--- src/rtl/codificador_sequencial_pkg.sv ---
// Shared types and defaults for the sequential line-vector encoder.
package codificador_sequencial_pkg;

    localparam int N_DEF = 8;
    localparam int W_DEF = $clog2(N_DEF);

    typedef enum logic {
        ST_IDLE = 1'b0,
        ST_EMIT = 1'b1
    } state_e;

endpackage

--- src/rtl/codificador_sequencial_if.sv ---
// Vector-in / index-out valid/ready bundle for the encoder.
interface codificador_sequencial_if
    import codificador_sequencial_pkg::*;
#(
    parameter int N = N_DEF,
    parameter int W = $clog2(N)
);
    logic [N-1:0] in_s;
    logic         in_valid;
    logic         in_ready;
    logic [W-1:0] out_a;
    logic         out_zero;
    logic         out_last;
    logic [W:0]   out_count;
    logic         out_valid;
    logic         out_ready;

    modport master (
        output in_s, in_valid, out_ready,
        input  in_ready, out_a, out_zero,
        input  out_last, out_count, out_valid
    );

    modport slave (
        input  in_s, in_valid, out_ready,
        output in_ready, out_a, out_zero,
        output out_last, out_count, out_valid
    );

endinterface

--- src/rtl/codificador_sequencial_prio.sv ---
// Lowest-set-bit finder: index, any-set flag and one-hot mask of that bit.
module codificador_sequencial_prio #(
    parameter int N = 8,
    parameter int W = $clog2(N)
) (
    input  logic [N-1:0] vec_i,
    output logic [W-1:0] idx_o,
    output logic         any_o,
    output logic [N-1:0] mask_o
);

    // Scan high to low so the lowest set bit wins.
    always_comb begin
        idx_o = '0;
        for (int i = N - 1; i >= 0; i--) begin
            if (vec_i[i]) idx_o = W'(i);
        end
    end

    assign any_o  = |vec_i;
    assign mask_o = vec_i & (~vec_i + N'(1));

endmodule

--- src/rtl/codificador_sequencial.sv ---
// Sequential encoder: emits the index of every set line, lowest first,
// one valid/ready beat per set bit (one beat flagged zero for 0).
module codificador_sequencial
    import codificador_sequencial_pkg::*;
#(
    parameter int N = N_DEF,
    parameter int W = $clog2(N)
) (
    input logic                     clk,
    input logic                     rst_n,
    codificador_sequencial_if.slave bus
);

    state_e       state_q, state_d;
    logic [N-1:0] pending_q, pending_d;
    logic [W:0]   count_q, count_d;

    logic [W-1:0] lsb_idx;
    logic         lsb_any;
    logic [N-1:0] lsb_mask;
    logic         last;

    function automatic logic [W:0] popcnt(input logic [N-1:0] v);
        logic [W:0] c;
        c = '0;
        for (int i = 0; i < N; i++) c = c + (W+1)'(v[i]);
        return c;
    endfunction

    codificador_sequencial_prio #(
        .N(N),
        .W(W)
    ) u_prio (
        .vec_i (pending_q),
        .idx_o (lsb_idx),
        .any_o (lsb_any),
        .mask_o(lsb_mask)
    );

    assign last = (popcnt(pending_q) <= (W+1)'(1));

    always_ff @(posedge clk or negedge rst_n) begin
        if (!rst_n) begin
            state_q   <= ST_IDLE;
            pending_q <= '0;
            count_q   <= '0;
        end else begin
            state_q   <= state_d;
            pending_q <= pending_d;
            count_q   <= count_d;
        end
    end

    always_comb begin
        state_d   = state_q;
        pending_d = pending_q;
        count_d   = count_q;
        unique case (state_q)
            ST_IDLE: begin
                if (bus.in_valid) begin
                    state_d   = ST_EMIT;
                    pending_d = bus.in_s;
                    count_d   = popcnt(bus.in_s);
                end
            end
            ST_EMIT: begin
                // A zero vector has an empty mask, so it drains in one beat.
                if (bus.out_ready) begin
                    pending_d = pending_q & ~lsb_mask;
                    if (last) state_d = ST_IDLE;
                end
            end
        endcase
    end

    always_comb begin
        bus.in_ready  = (state_q == ST_IDLE);
        bus.out_valid = (state_q == ST_EMIT);
        bus.out_a     = lsb_idx;
        bus.out_zero  = (state_q == ST_EMIT) && !lsb_any;
        bus.out_last  = (state_q == ST_EMIT) && last;
        bus.out_count = count_q;
    end

endmodule

--- src/flat_wrapper.sv ---
// flat-port wrapper written by rule: the top's interface ports become plain ports
module codificador_sequencial_flat import codificador_sequencial_pkg::*;
#(
    parameter int N = N_DEF,
    parameter int W = $clog2(N)
)
  (clk, rst_n, bus_in_s, bus_in_valid, bus_out_ready, bus_in_ready, bus_out_a, bus_out_zero, bus_out_last, bus_out_count, bus_out_valid);
  codificador_sequencial_if #(.N(N), .W(W)) bus_i ();
  input logic clk;
  input logic rst_n;
  input wire logic [$bits(bus_i.in_s)-1:0] bus_in_s;
  input wire logic [$bits(bus_i.in_valid)-1:0] bus_in_valid;
  input wire logic [$bits(bus_i.out_ready)-1:0] bus_out_ready;
  output wire logic [$bits(bus_i.in_ready)-1:0] bus_in_ready;
  output wire logic [$bits(bus_i.out_a)-1:0] bus_out_a;
  output wire logic [$bits(bus_i.out_zero)-1:0] bus_out_zero;
  output wire logic [$bits(bus_i.out_last)-1:0] bus_out_last;
  output wire logic [$bits(bus_i.out_count)-1:0] bus_out_count;
  output wire logic [$bits(bus_i.out_valid)-1:0] bus_out_valid;
  assign bus_i.in_s = bus_in_s;
  assign bus_i.in_valid = bus_in_valid;
  assign bus_i.out_ready = bus_out_ready;
  assign bus_in_ready = bus_i.in_ready;
  assign bus_out_a = bus_i.out_a;
  assign bus_out_zero = bus_i.out_zero;
  assign bus_out_last = bus_i.out_last;
  assign bus_out_count = bus_i.out_count;
  assign bus_out_valid = bus_i.out_valid;
  codificador_sequencial #(.N(N), .W(W)) u_core (.clk(clk), .rst_n(rst_n), .bus(bus_i));
endmodule
--- config.mk ---
export PLATFORM = asap7
export DESIGN_NAME = codificador_sequencial_flat
export DESIGN_NICKNAME = d
export VERILOG_FILES = /design/src/rtl/codificador_sequencial_pkg.sv /design/src/rtl/codificador_sequencial_if.sv /design/src/rtl/codificador_sequencial_prio.sv /design/src/rtl/codificador_sequencial.sv /design/src/flat_wrapper.sv
export SDC_FILE = /design/constraint.sdc
export NUM_CORES = 1
export LEC_CHECK = 0
export BUFFER_PORTS_ARGS = -buffer_cell BUFx2_ASAP7_75t_R
export CORE_UTILIZATION = 45
export CORNER = BC
export DETAILED_ROUTE_END_ITERATION = 16
export HOLD_SLACK_MARGIN = 3.0
export PLACE_DENSITY = 0.75
export SKIP_LAST_GASP = 1
export SLEW_MARGIN = 5
export SYNTH_ARGS = -nofsm -noshare
export SYNTH_HDL_FRONTEND = slang
export SYNTH_SLANG_ARGS = --single-unit
--- constraint.sdc ---
# times in ps, capacitances in fF
create_clock -name clk -period 520 [get_ports clk]
set_clock_uncertainty 10 [all_clocks]
set_input_delay 26 -clock clk [delete_from_list [all_inputs] [get_ports clk]]
set_output_delay 26 -clock clk [all_outputs]
set_load 5 [all_outputs]
# Word-level counts from Yosys, hierarchy flattened
# Cells that the tools add are included.
[totals] regBits=13 latchBits=0 mem_bits_rw=0 mem_bits_ro=0 output_inout_bits=11 word_cells=47 n_memories=0
[op_classes] n_addsub=15 multipliers=0 n_div=0 n_lt_le_gt_ge=1 eq_ne=2 shifts=0 mux=15 bitwise_logic=5 reduce_logical=6
[ops] cell="adder 4 x 1 -> 4 bit" count=12
[ops] cell="2-to-1 mux 3 bit" count=8
[ops] cell="AND 8 bit" count=2
[ops] cell="2-to-1 mux 8 bit" count=2
[ops] cell="NOT 8 bit" count=2
[ops] cell="case mux 8 bit (2 select lines)" count=1
[ops] cell="adder 8 x 1 -> 8 bit (second input constant)" count=1
[ops] cell="OR reduction 8 bit" count=1
[ops] cell="adder 1 x 1 -> 2 bit" count=2
[ops] cell="less-or-equal comparator 4 x 1 -> 1 bit (second input constant)" count=1
[ops] cell="!= test 2 bit (second input constant)" count=2
[ops] cell="AND reduction 2 bit" count=2
[ops] cell="2-to-1 mux 1 bit" count=3
[ops] cell="logical AND 1 bit" count=2
[ops] cell="case mux 1 bit (2 select lines)" count=1
[ops] cell="logical NOT 1 bit" count=1
[ops] cell="NOT 1 bit" count=1

# Longest topological paths before layout
# Gate-level depths: netlist (run 1).
[depth] word_depth=11 mapped_depth=9 mapped_depth_nobuf=9

# Modules after synthesis
# A second synthesis (run 1) with hierarchy kept.
[hier_totals] hier_cells=131 area_unflattened_um2=15.688
[modules_own_cells] mod="codificador_sequencial" n_inst=1 cells_per_inst=104 area_per_inst_um2=13.341
[modules_own_cells] mod="codificador_sequencial_prio" n_inst=1 cells_per_inst=27 area_per_inst_um2=2.347

# Least setup slack after synthesis (run 1)
# No wires, ideal clock.
[synth_path] path_kind="input -> register" from="in bus_in_s[1]" to="reg u_core.count_q[2] (netlist: u_core.bus.out_count[2])" setup_ps=15.3 arrival_ps=290.0 t_required_ps=494.7 setup_slack_ps=204.8 stages=9 path_buffers=0 cell_sequence="INVx1 > FAx1 > XOR2x2 > FAx1 > FAx1 > INVx1 > OA211x2 > OR4x1 > OAI21x1"
[synth_via] elab_chain_cells=7
[synth_lines] item="from (decl)" line="flat_wrapper.sv:11" source="input wire logic [$bits(bus_i.in_s)-1:0] bus_in_s;"
[synth_lines] item="adder 1 x 1 -> 2 bit" line="codificador_sequencial.sv:26" source="for (int i = 0; i < N; i++) c = c + (W+1)'(v[i]);"
[synth_lines] item="adder 4 x 1 -> 4 bit (6 in a row)" line="codificador_sequencial.sv:26"
[synth_lines] item="to (signal assigned)" line="codificador_sequencial.sv:50" source="count_q <= count_d;"
[synth_lines] item="to (decl)" line="codificador_sequencial.sv:16" source="logic [W:0] count_q, count_d;"
# Every way passes these cells.
# A chain may end at the register's enable or synchronous reset.

# Worst setup path after layout (run 1)
[layout_path] from="in bus_in_s[0]" to="reg u_core.count_q[2] (netlist: u_core.bus.out_count[2])"
# Same word-level chain as after synthesis.

==> flow_results.org, run 1 <==
** Hold path
- Instance count along the most critical hold path :: 2
- Hold Path Class :: primary input to register
- Start point of the worst min-delay path :: bus_in_s[2]
- Worst-case hold path end point :: u_core.pending_q[2]

** Logic synthesis
- Sorting the synthesized cells by area gives the leading types as DFFASRHQNx1, INVx1, AO21x1, OA211x2, FAx1.
- Per-instance average area after synthesis :: 0.132 um2
- Sequential elements use 33.4% of the synthesized area.
- Share of flip-flops with an asynchronous set or reset :: 100%
- Synthesis produced a netlist whose cell count is 112.
- Top-area cell type share of the netlist area :: 33.4%
- In this run the cell area of the synthesized design comes to 14.7 um2.
- Library cell occupying the most area in the post-synthesis netlist :: DFFASRHQNx1
- Count of yosys warnings during synthesis :: 1
- Most frequently used flop master after synthesis :: DFFASRHQNx1
- Number of storage elements in the synthesis netlist :: 13
- Count of different cell masters after synthesis :: 34

** Placed design
- The number of placed instances, taps included, is 178.
- Once detailed placement completed, the half-perimeter wirelength came to 218 um.
- In this run the tool buffered the top-level ports with 22 buffer cells.
- Placed cell area :: 17.2 um2
- Final estimated routing congestion in global placement :: 0.478
- Worst setup slack before clock tree synthesis :: 167 ps

** Setup path
- Capturing point of the worst reg2reg path :: u_core.bus.out_count[0]
- Signal arrival time at the worst endpoint :: 337 ps
- The worst setup path is captured at a register.
- Along the worst path, the maximum fanout reaches 4.
- In this run the critical register-to-register path is launched from u_core.bus.out_valid.
- The setup path with the least slack is of type primary input to register.
- Setup slack on the worst reg-to-reg path comes out at 331 ps.
- STA classifies the critical path startpoint as a primary input.
- At the worst endpoint, the required time is 528 ps.
- Depth of the most critical reg-to-reg path :: 3

** STA
- Number of slew-limit violations in the final report :: 0
- After layout, the worst path uses 63.4% of the clock period.
- Headroom to the max-slew limit came out at 71.2%.
- Slew at the pin with the worst max-slew slack :: 92.1 ps
- On the final layout, the worst hold slack is 4.44 ps.
- Setup slack of the critical path after layout :: 191 ps
- Based on the critical path, the design can be clocked at up to 3040 MHz.
- RSZ-0062 raised after global routing :: no
- Setup violations remaining at the end of the flow were counted as 0.
- The final count of hold timing violations came to 0.
- For the final routed database, the setup TNS stands at 0 ps.
- Final period demand of the worst path :: 329 ps

** Pwr
- Dividing total power by cell area gives a power density of 17000 mW/mm2.
- In this run the static leakage power is 9.11 nW.
- The worst-case IR drop observed on VDD is 0.00857 V.

** Clock network
- Post-CTS Hold Buffers :: 6
- Max clock buf depth :: 2
- Number of CTS-inserted buffers :: 3
- At the later pin of the worst-skew pair, clock insertion delay measures 31 ps.
- CTS clk-pin slew, worst paths :: 17 ps
- CTS sink count :: 13
- CTS tree :: done
- Deepest level of the CTS H-tree :: 1
- Setup Fix Bufs, Post-CTS :: 0
- CTS root buffer :: BUFx2
- Resize count post-CTS :: 0

** Finish
- The post-route netlist has 41.9% of its cells at a drive strength greater than 1.
- The library cell used most frequently in the layout, excluding fill and tap cells, is BUFx2.
- Counting the fill cells in the layout gives 173.
- From synthesis to final layout, the design area changed by 21.8%.
- The library cells used most frequently in the layout, excluding fill and tap cells, are BUFx2, INVx1, DFFASRHQNx1, TIEHIx1, AO21x1.
- Reg area :: 4.93 um2
- The number of antenna diodes in the final layout is 0.
- The multi-input combinational cells in the finished layout cover a total of 8.14 um2.
- With fillers left out, the area of the finished cells amounts to 17.9 um2.
- The finished layout holds 188 standard cells, fillers aside.
- Number of nets in the layout :: 164

** GRT
- GRT Overall Usage :: 6.27%
- Total global routing overflow :: 0
- The number of global-route vias before repair was 1099.
- Wire length of the first global-routing pass :: 485 um
- Entering global routing, the biggest net connects 14 pins.

** Drt
- For this block, the via count after detailed routing is 1123.
- DR DRC count :: 0
- Drt pass-1 iters :: 3
- Antenna Violating Nets Remaining :: 0
- After detailed routing, the number of vias per cell comes to 5.97.
- Post-DR wirelength/cell :: 1.47 um
- The detailed router finished its first iteration with 42 violations.
- Detailed Route WL :: 276 um

** Floorplanning
- After floorplanning, the core was divided into 20 placement rows.
- Chip Height :: 7.72 um
- The floorplan step defined a core boundary enclosing 30.6 um2.
- The floorplan step defined a die boundary enclosing 59.6 um2.
- For this configuration, the core starts out at a cell density of 48.1%.
- 23 I/O pins were placed.
- The floorplan step set the die width to 7.72 um.

** Status
- Run status :: finished clean

** Run
- Max-cap violations :: 0
-- metal layers --
layer | wire, um | vias up | track usage [%]
M7 | 0 | - | 0
M6 | 0 | 0 | 0
M5 | 12 | 0 | 2.93
M4 | 23 | 16 | 1.05
M3 | 139 | 82 | 12.4
M2 | 99 | 603 | 14.4
M1 | - | 422 | -
-- worst max-delay path: stages --
cell	delay, ps
BUFx2	11
BUFx2	13
INVx1	14
FAx1	76
XOR2x2	41
FAx1	42
FAx1	41
INVx1	9
OA211x2	27
OR4x1	29
OAI21x1	7
-- where the power goes --
part | switching [W] | total [W] | internal, W
sequential | 0.0000286 | 0.0000844 | 0.0000557
clock | 0.0000127 | 0.0000229 | 0.0000102
combinational | 0.0000968 | 0.000198 | 0.000101
-- area by class of cell --
class	instances	area share [%]
flip-flops and latches	13	27.5
inverters	18	4.55
multi-input cells	72	45.3
well taps	40	6.50
repair buffers	28	11.4
tie cells	13	3.17
clock buffers	4	1.62
-- cells by family after synthesis --
kind of cell               synth area share, %
AOI/OAI and AO/OA                         24.1
and+or+nand+nor                           19.5
buffers and inverters                     11.1
DFF                                       33.4
xor gates and xnor gates                  5.64
adders and majority gates                 5.93
other                                    0.297
-- Yosys cell counts (2+ instances only) --
cell type    count
INVx1           17
DFFASRHQNx1     13
AO21x1           8
NAND2x1          7
AND2x2           6
OA211x2          6
AND3x1           5
OA21x2           5
NOR2x1           4
BUFx3            3
FAx1             3
OAI21x1          3
AND4x1           2
AND4x2           2
AOI211x1         2
AOI21x1          2
BUFx2            2
BUFx6f           2
MAJx2            2
OR2x2            2
XNOR2x1          2
XNOR2x2          2
-- state kept, by name, summed over array words and instances (netlist names) --
signal	flops
u_core.pending_q	8
u_core.bus.out_count	4
u_core.bus.out_valid	1
-- per-stage QoR --
stage / utilization [%] / power (W)
final: 58.6 / 0.000305
after global routing: 58.6 / 0.000316
after CTS: 58.6 / 0.000306
after detailed placement: 56.2 / 0.000282
after global placement: 56.2 / 0.000280
after floorplan: - / 0.000259
-- how the worst max path moves through the flow --
stage	from	end	slack [ps]	cells after the start
after CTS	bus_in_s[0]	u_core.bus.out_count[2]	189	11
after global routing	bus_in_s[0]	u_core.bus.out_count[2]	180	11
after floorplan	bus_in_s[1]	u_core.bus.out_count[2]	205	9
after detailed placement	bus_in_s[1]	u_core.bus.out_count[2]	167	10
final	bus_in_s[0]	u_core.bus.out_count[2]	191	11
after global placement	bus_in_s[1]	u_core.bus.out_count[2]	179	10
Power figures use the tool's default switching activity.
==> run 2: changes to the inputs <==
- PLACE_DENSITY: 0.75 -> 0.77
- clock period: 520 -> 300 ps (I/O delays scaled with it)
==> run 2 against run 1 <==
Flip-flop and latch count stayed put. Utilization grew 3.0 points. Cell count increased by 5.3%. Register-to-register slack worse by 220 ps. Non-clock buffer count rose by 10. Clock-buffer cell count stayed put. Wire length grew 8.3%. Hold slack better by 0.27 ps. Sequential power up 73%. Global-route usage is 0.29 points higher. Via count increased by 6.8%. Critical path depth grew 1. Largest power group unchanged.
==> flow_results.org, run 2 (synthesis gave the netlist of run 1 again) <==
** Pwr
- The leakage power of the design was 9.79 nW (+7.4%).
- Power Total :: 0.000554 W (+81%)
- The power density over the cells is 29300 mW/mm2 (+72%).
- The largest vdd supply drop was 0.0164 V (+91%).

** Drt
- Number of design-rule violations left by the first detailed-router iteration :: 30 (-29%)
- Detailed Route WL :: 299 um (+8.3%)
- The number of routed nets with antenna violations is 0 (unchanged).
- The post-detailed-route wirelength per cell was 1.51 um (+2.9%).
- Routed vias :: 1199 (+6.8%)
- The number of remaining DRC errors was 0 (unchanged).
- The detailed-route vias per instance is 6.06 (+1.4%).
- Drt pass-1 iters :: 2 (-1)

** Finish
- Footprint of the multi-input gates :: 8.14 um2 (unchanged)
- Largest register by flop count :: u_core.pending_q
- Fill cell count :: 172 (-0.58%)
- Share of post-route cells with drive strength above 1 :: 46.8% (+4.9 points)
- Number of flip-flops in the largest register :: 8 (unchanged)
- The library cell used most frequently in the layout, excluding fill and tap cells, is BUFx2.
- The area growth from synthesis to layout is 28.1%.
- The net count reported at finish is 174 (+6.1%).
- The final instance count without filler cells was 198 (+5.3%).
- The library cells used most frequently in the layout, excluding fill and tap cells, are BUFx2, INVx1, DFFASRHQNx1, TIEHIx1, AO21x1.
- The total inserted antenna cells is 0 (unchanged).
- Reg area :: 4.93 um2 (unchanged)
- Final core area utilization :: 61.7% (+3.0 points)

** STA
- Subtracting the final worst setup slack from the clock period gives 290 ps.
- Slew at the pin with the worst max-slew slack :: 82.7 ps (-9.40 ps)
- RSZ-0062 raised after global routing :: no
- Final Hold Vio Count :: 0 (unchanged)
- Finish-stage setup viols :: 0 (unchanged)
- Number of slew-limit violations in the final report :: 0 (unchanged)
- Based on the critical path, the design can be clocked at up to 3450 MHz.
- The worst slew slack as a fraction of its limit came to 74.2% (+2.9 points).
- Fin crit share :: 96.6%

** Clock network
- CTS tree :: done
- The CTS buffer count came to 3 (unchanged).
- CTS sink count :: 13 (unchanged)
- The deepest level of the CTS H-tree was 1 (unchanged).
- The clock-pin slew on the worst setup and hold paths was 19 ps (+2 ps).
- The clock latency on the worst-skew pair was 32 ps (about the same).
- CTS root buffer :: BUFx2
- Resize count post-CTS :: 0 (unchanged)
- Max clock buf depth :: 2 (unchanged)

** Setup path
- The worst endpoint data arrival time was 298 ps (-39 ps).
- Critical Path End Type :: register
- CP max-delay cell :: FAx1
- Worst Path Class, Setup :: primary input to register
- The required time of the worst setup path is 308 ps (-219 ps).
- Critical Path Source Type :: primary input
- The highest cell delay on the worst timing path is 48 ps (-28 ps).
- The worst-path maximum fanout was 4 (unchanged).
- Ordered cell list for the critical path :: BUFx2 -> BUFx2 -> BUFx2 -> INVx2 -> FAx1 -> XOR2x2 -> FAx1 -> FAx1 -> INVx1 -> OA211x2 -> OR4x1 -> OAI21x1

** Floorplanning
- Chip Height :: 7.72 um (unchanged)
- Die Width :: 7.72 um (unchanged)
- The total I/O pin count is 23 (unchanged).
- The starting density of the core was 48.1% (unchanged).
- The row count came to 20 (unchanged).
- Full die area :: 59.6 um2 (unchanged)
- Area inside the core boundary :: 30.6 um2 (unchanged)

** GRT
- The overall fraction of global-route tracks in use was 6.56% (+0.29 points).
- Maximum number of pins on one net before global-route repair :: 14 (unchanged)
- The global-route wire length before repair came to 505 um (+4.1%).
- The number of global-route vias before repair was 1200 (+9.2%).
- The global-route congestion overflow total came to 0 (unchanged).

** Run
- Max-cap violations :: 0 (unchanged)

** Hold path
- The path class of the tightest hold or removal check is primary input to register.

** Placed design
- Detailed-placement wirelength estimate :: 226 um (+4.0%)
- Port buffer count :: 22 (unchanged)
- Final estimated routing congestion in global placement :: 0.484 (+1.2%)
- The cell total after placement was 179 (+0.56%).

** Status
- Run status :: finished clean
[run 2: changes by cell type in the layout (fill, tap and decap cells not counted), sizes merged]
cell	change
BUF	+10
[run 2: per-stage QoR]
| stage | setup WS (ps) | instance area, um2 | TNS [ps] | hold slack [ps] |
|---|---|---|---|---|
| global placement | 6.00 | 17.3 | 0 | 9.49 |
| CTS | 6.37 | 18.9 | 0 | 4.41 |
| floorplan | 1.12 | 15.3 | 0 | -11.9 |
| detailed placement | -3.95 | 17.3 | -3.95 | 9.52 |
| finish | 10.1 | 18.9 | 0 | 4.72 |
| global route | 0.216 | 18.9 | 0 | 3.37 |
[run 2: critical path: cells and delay by family]
kind / cells / cell delay, ps
adder cells (fa/ha/maj): 3 / 134
XOR/XNOR: 1 / 31
buffers and inverters: 5 / 55
AO/OA/AOI/OAI: 2 / 33
AND/OR/NAND/NOR: 1 / 29
[run 2: metal layers]
metal | vias up | wire length, um | GRT usage [%]
M1 | 443 | - | -
M2 | 652 | 94 | 13.5
M3 | 86 | 164 | 14.2
M4 | 18 | 28 | 1.19
M5 | 0 | 12 | 2.93
M6 | 0 | 0 | 0
M7 | - | 0 | 0
[run 2: cell type report]
class,instances,share of cell area [%]
clock buffer,4,2.39
tap,40,6.18
tie,13,3.01
inverter,18,4.48
timing repair buffer,38,14.7
sequential,13,26.1
multi-input combinational,72,43.1
[run 2: what timing repair did]
item                       4_1_cts  5_1_grt
hold endpoints to repair        21        0
hold buffers                    15        0
setup endpoints to repair        0        1
setup buffers                    0        0
[run 2: report_power, final]
part / internal, W / leakage, nW / switching, W
sequential: 0.0000965 / 1.46 / 0.0000499
combinational: 0.000178 / 7.96 / 0.000169
clock: 0.0000359 / 0.359 / 0.0000236
[run 2: path summary, 6_finish.rpt]
path	startpoint	end	slack [ps]	cells past startpoint
setup / recovery	bus_in_s[0]	u_core.bus.out_count[2]	10	12
hold / removal	bus_in_s[2]	u_core.pending_q[2]	5	3
setup reg to reg	u_core.pending_q[2]	u_core.bus.out_valid	110	5
hold reg to reg	u_core.bus.out_count[2]	u_core.bus.out_count[2]	29	1
max in group asynchronous	rst_n	u_core.bus.out_count[0]	260	4
min in group asynchronous	rst_n	u_core.bus.out_count[1]	8	4
==> run 3: changes to the inputs <==
- ABC_AREA: not set -> 1
- SLEW_MARGIN: 5 -> 20
==> run 3 against run 2 <==
Power shrank 0.92%. Critical endpoint is now u_core.bus.out_count[3]. Via count fell by 1.5%. Synthesized cell count rose by 7.1%.
==> flow_results.org, run 3 <==
** Status
- Run status :: finished clean

** Setup path
- Req. time, crit path :: 308 ps (about the same)
- Signal arrival time at the worst endpoint :: 260 ps (-38 ps)
- Critical Path End Type :: register
- The worst setup path is launched from a primary input.
- The worst-path maximum fanout came to 3 (-1).
- The worst setup path is of the primary input to register kind.

** Placed design
- Worst setup slack before clock tree synthesis :: 26.4 ps (+30.4 ps)
- Final estimated routing congestion in global placement :: 0.460 (-4.9%)
- The number of input and output port buffers inserted came to 22 (unchanged).
- The sum of net half-perimeters after detailed placement was 238 um (+5.3%).

** Logic synthesis
- The flip-flop and latch count after synthesis is 13 (unchanged).
- Post-synth design cell area :: 15.0 um2 (+1.7%)
- The total number of yosys warnings came to 1 (unchanged).
- The async set-reset flop share out of synthesis is 100% (unchanged).
- Top-area cell type share of the netlist area :: 32.9% (-0.55 points)
- Main area contributors after synthesis :: DFFASRHQNx1, NAND2x1, INVx1, NOR2x1, OA21x2
- Number of instances in the synthesized netlist :: 120 (+7.1%)
- Most frequent cells after synthesis :: INVx1, DFFASRHQNx1, NAND2x1
- Per-instance average area after synthesis :: 0.125 um2 (-5.1%)
- Most frequently used flop master after synthesis :: DFFASRHQNx1
- Post-synthesis sequential area ratio :: 32.9% (-0.55 points)
- INVx1 is the most common cell in the netlist.
- The distinct cell type count after synthesis came to 31 (-8.8%).
- Library cell occupying the most area in the post-synthesis netlist :: DFFASRHQNx1

** GRT
- Wire length of the first global-routing pass :: 498 um (-1.4%)
- The overall fraction of global-route tracks in use was 6.59% (+0.029 points).
- Vias in the first global route :: 1170 (-2.5%)
- The pin count of the biggest net entering global routing was 14 (unchanged).
- The global-route congestion overflow total was 0 (unchanged).

** Finish
- The total inserted antenna cells is 0 (unchanged).
- Share of post-route cells with drive strength above 1 :: 40.1% (-6.7 points)
- Most used cells in the layout excluding fill and tap cells :: BUFx2, INVx1, NAND2x1, DFFASRHQNx1, TIEHIx1
- Leaving out fill and tap cells, the most frequent cell in the layout is BUFx2.
- The flip-flop count of the largest register after layout was 8 (unchanged).
- Relative to the synthesized area, the layout overhead comes to 31.2%.
- Number of nets in the layout :: 188 (+8.0%)
- More flip-flops sit in one register than any other, and that register is u_core.pending_q.

** Floorplanning
- Count of boundary I/O pins :: 23 (unchanged)
- Starting Density :: 46.2% (-2.0 points)
- Full die area :: 60.4 um2 (+1.2%)
- The area of the core came to 32.5 um2 (+6.0%).
- Number of cell rows :: 21 (+5.0%)
- Chip Height :: 7.77 um (+0.62%)
- The floorplan die width came to 7.77 um (+0.62%).

** Clock network
- CTS sink count :: 13 (unchanged)
- The clock-pin slew on the worst setup and hold paths was 18 ps (about the same).
- Setup Fix Bufs, Post-CTS :: 0 (unchanged)
- The maximum number of buffers from clock root to sink came to 2 (unchanged).
- TritonCTS built the clock tree.
- Deepest level of the CTS H-tree :: 1 (unchanged)
- Clock latency of the later-clocked register in the worst-skew pair :: 31 ps (about the same)
- Number of CTS-inserted buffers :: 3 (unchanged)
- The number of gates resized after cts is 0 (unchanged).
- The tree is rooted in a BUFx2.

** Drt
- The wire length on M3 was 155 um (-5.5%).
- The total length of routed wires came to 296 um (-1.0%).
- Post-route M2 wirelength :: 100 um (+6.4%)
- M4 routed WL :: 25 um (-11%)
- The number of remaining DRC errors is 0 (unchanged).
- The iteration count of the initial detailed-routing pass came to 2 (unchanged).
- Number of design-rule violations left by the first detailed-router iteration :: 11 (-63%)
- Routed vias :: 1181 (-1.5%)
- Post-DR wirelength/cell :: 1.38 um (-8.4%)
- Antenna Violating Nets Remaining :: 0 (unchanged)
- The detailed-route vias per instance was 5.52 (-8.9%).

** STA
- Final period demand of the worst path :: 252 ps (-38.3 ps)
- The final clock period utilization by the worst path is 83.9% (-13 points).
- The setup TNS came to 0 ps (unchanged).
- The slew of the pin with the lowest slew margin came to 59.2 ps (-23.5 ps).
- Setup repair after global routing left no endpoint under its margin.
- Setup slack of the critical path after layout :: 48.4 ps (+38.3 ps)
- Finish-stage setup viols :: 0 (unchanged)
- The worst slew slack as a fraction of its limit is 81.5% (+7.3 points).
- The max-slew violation total from the final report is 0 (unchanged).
- The timing-limited maximum frequency is 3980 MHz (+15%).
- The final count of hold timing violations was 0 (unchanged).

** Pwr
- The largest vdd supply drop is 0.0123 V (-25%).
- The power density over the cells came to 27900 mW/mm2 (-4.9%).
- Leakage :: 9.87 nW (+0.82%)

** Run
- The number of maximum-capacitance constraint violations was 0 (unchanged).

** Hold path
- Hold Path Class :: primary input to register
[run 3: changes by cell type after synthesis, moves of 4 or more]
cell     previous run  this run
NAND2x1             7        13
INVx1              17        25
AOI21x1             2         6
NOR2x1              4        10
AO21x1              8         4
[run 3: path summary, 6_finish.rpt]
kind	depth (start not counted)	from	endpoint	slack [ps]
min in group asynchronous	4	rst_n	u_core.pending_q[5]	9
worst min-delay path	4	bus_in_s[5]	u_core.pending_q[5]	4
worst min register to register	2	u_core.bus.out_count[3]	u_core.bus.out_count[3]	41
max in group asynchronous	4	rst_n	u_core.bus.out_valid	259
worst max register to register	4	u_core.bus.out_valid	u_core.bus.out_count[3]	97
worst max-delay path	10	bus_in_s[0]	u_core.bus.out_count[3]	48
[run 3: timing repair]
| item | 4_1_cts | 5_1_grt |
|---|---|---|
| endpoints found under the setup margin | 0 | 0 |
| hold endpoints to repair | 21 | 0 |
| hold buffers | 14 | 0 |
[run 3: worst max-delay path: stages]
cell and delay [ps]:
BUFx2 11, BUFx2 15, INVx1 10, FAx1 54, XOR2x2 36, FAx1 40
FAx1 27, AND3x1 20, OR2x2 16, OA21x2 16
[run 3: through the flow]
step / std cells / util (%) / area (um2) / hold WS, ps / power [W]
after floorplan: 132 / - / 15.5 / -11.9 / 0.000438
after global placement: 196 / 56.6 / 18.4 / 9.53 / 0.000500
after detailed placement: 196 / 56.6 / 18.4 / 9.55 / 0.000504
after CTS: 214 / 60.6 / 19.7 / 5.05 / 0.000549
after global routing: 214 / 60.6 / 19.7 / 4.68 / 0.000568
final: 214 / 60.6 / 19.7 / 4.22 / 0.000548
[run 3: cell families (layout without fill, tap and decap cells)]
| logic type | Yosys count | in the layout | synth area share [%] |
|---|---|---|---|
| XOR/XNOR | 3 | 3 | 3.21 |
| AO/OA/AOI/OAI | 32 | 32 | 25.4 |
| adder cells (fa/ha/maj) | 3 | 3 | 4.09 |
| other | 1 | 13 | 0.292 |
| AND/OR/NAND/NOR | 40 | 40 | 25.3 |
| buffers and inverters | 28 | 68 | 8.85 |
| flip-flops | 13 | 13 | 32.9 |
[run 3: layout make-up]
class / count / area [um2]
well taps: 42 / 1.22
multi-input cells: 78 / 8.69
inverters: 27 / 1.25
repair buffers: 37 / 2.71
tie cells: 13 / 0.569
clock buffers: 4 / 0.292
fillers: 200 / 12.8
flip-flops and latches: 13 / 4.93
[run 3: power by group]
group	leakage, nW	switching (W)	total, W	internal, W
logic	8.22	0.000208	0.000368	0.000161
clock network	0.174	0.0000218	0.0000395	0.0000177
registers	1.48	0.0000358	0.000141	0.000105
[run 3: metal layers]
metal,vias up,share of wire [%],track usage [%]
M1,467,-,-
M7,-,0,0
M3,65,52,14.5
M4,16,8.4,1.68
M2,633,34,13.3
M6,0,0,0
M5,0,4.4,2.47
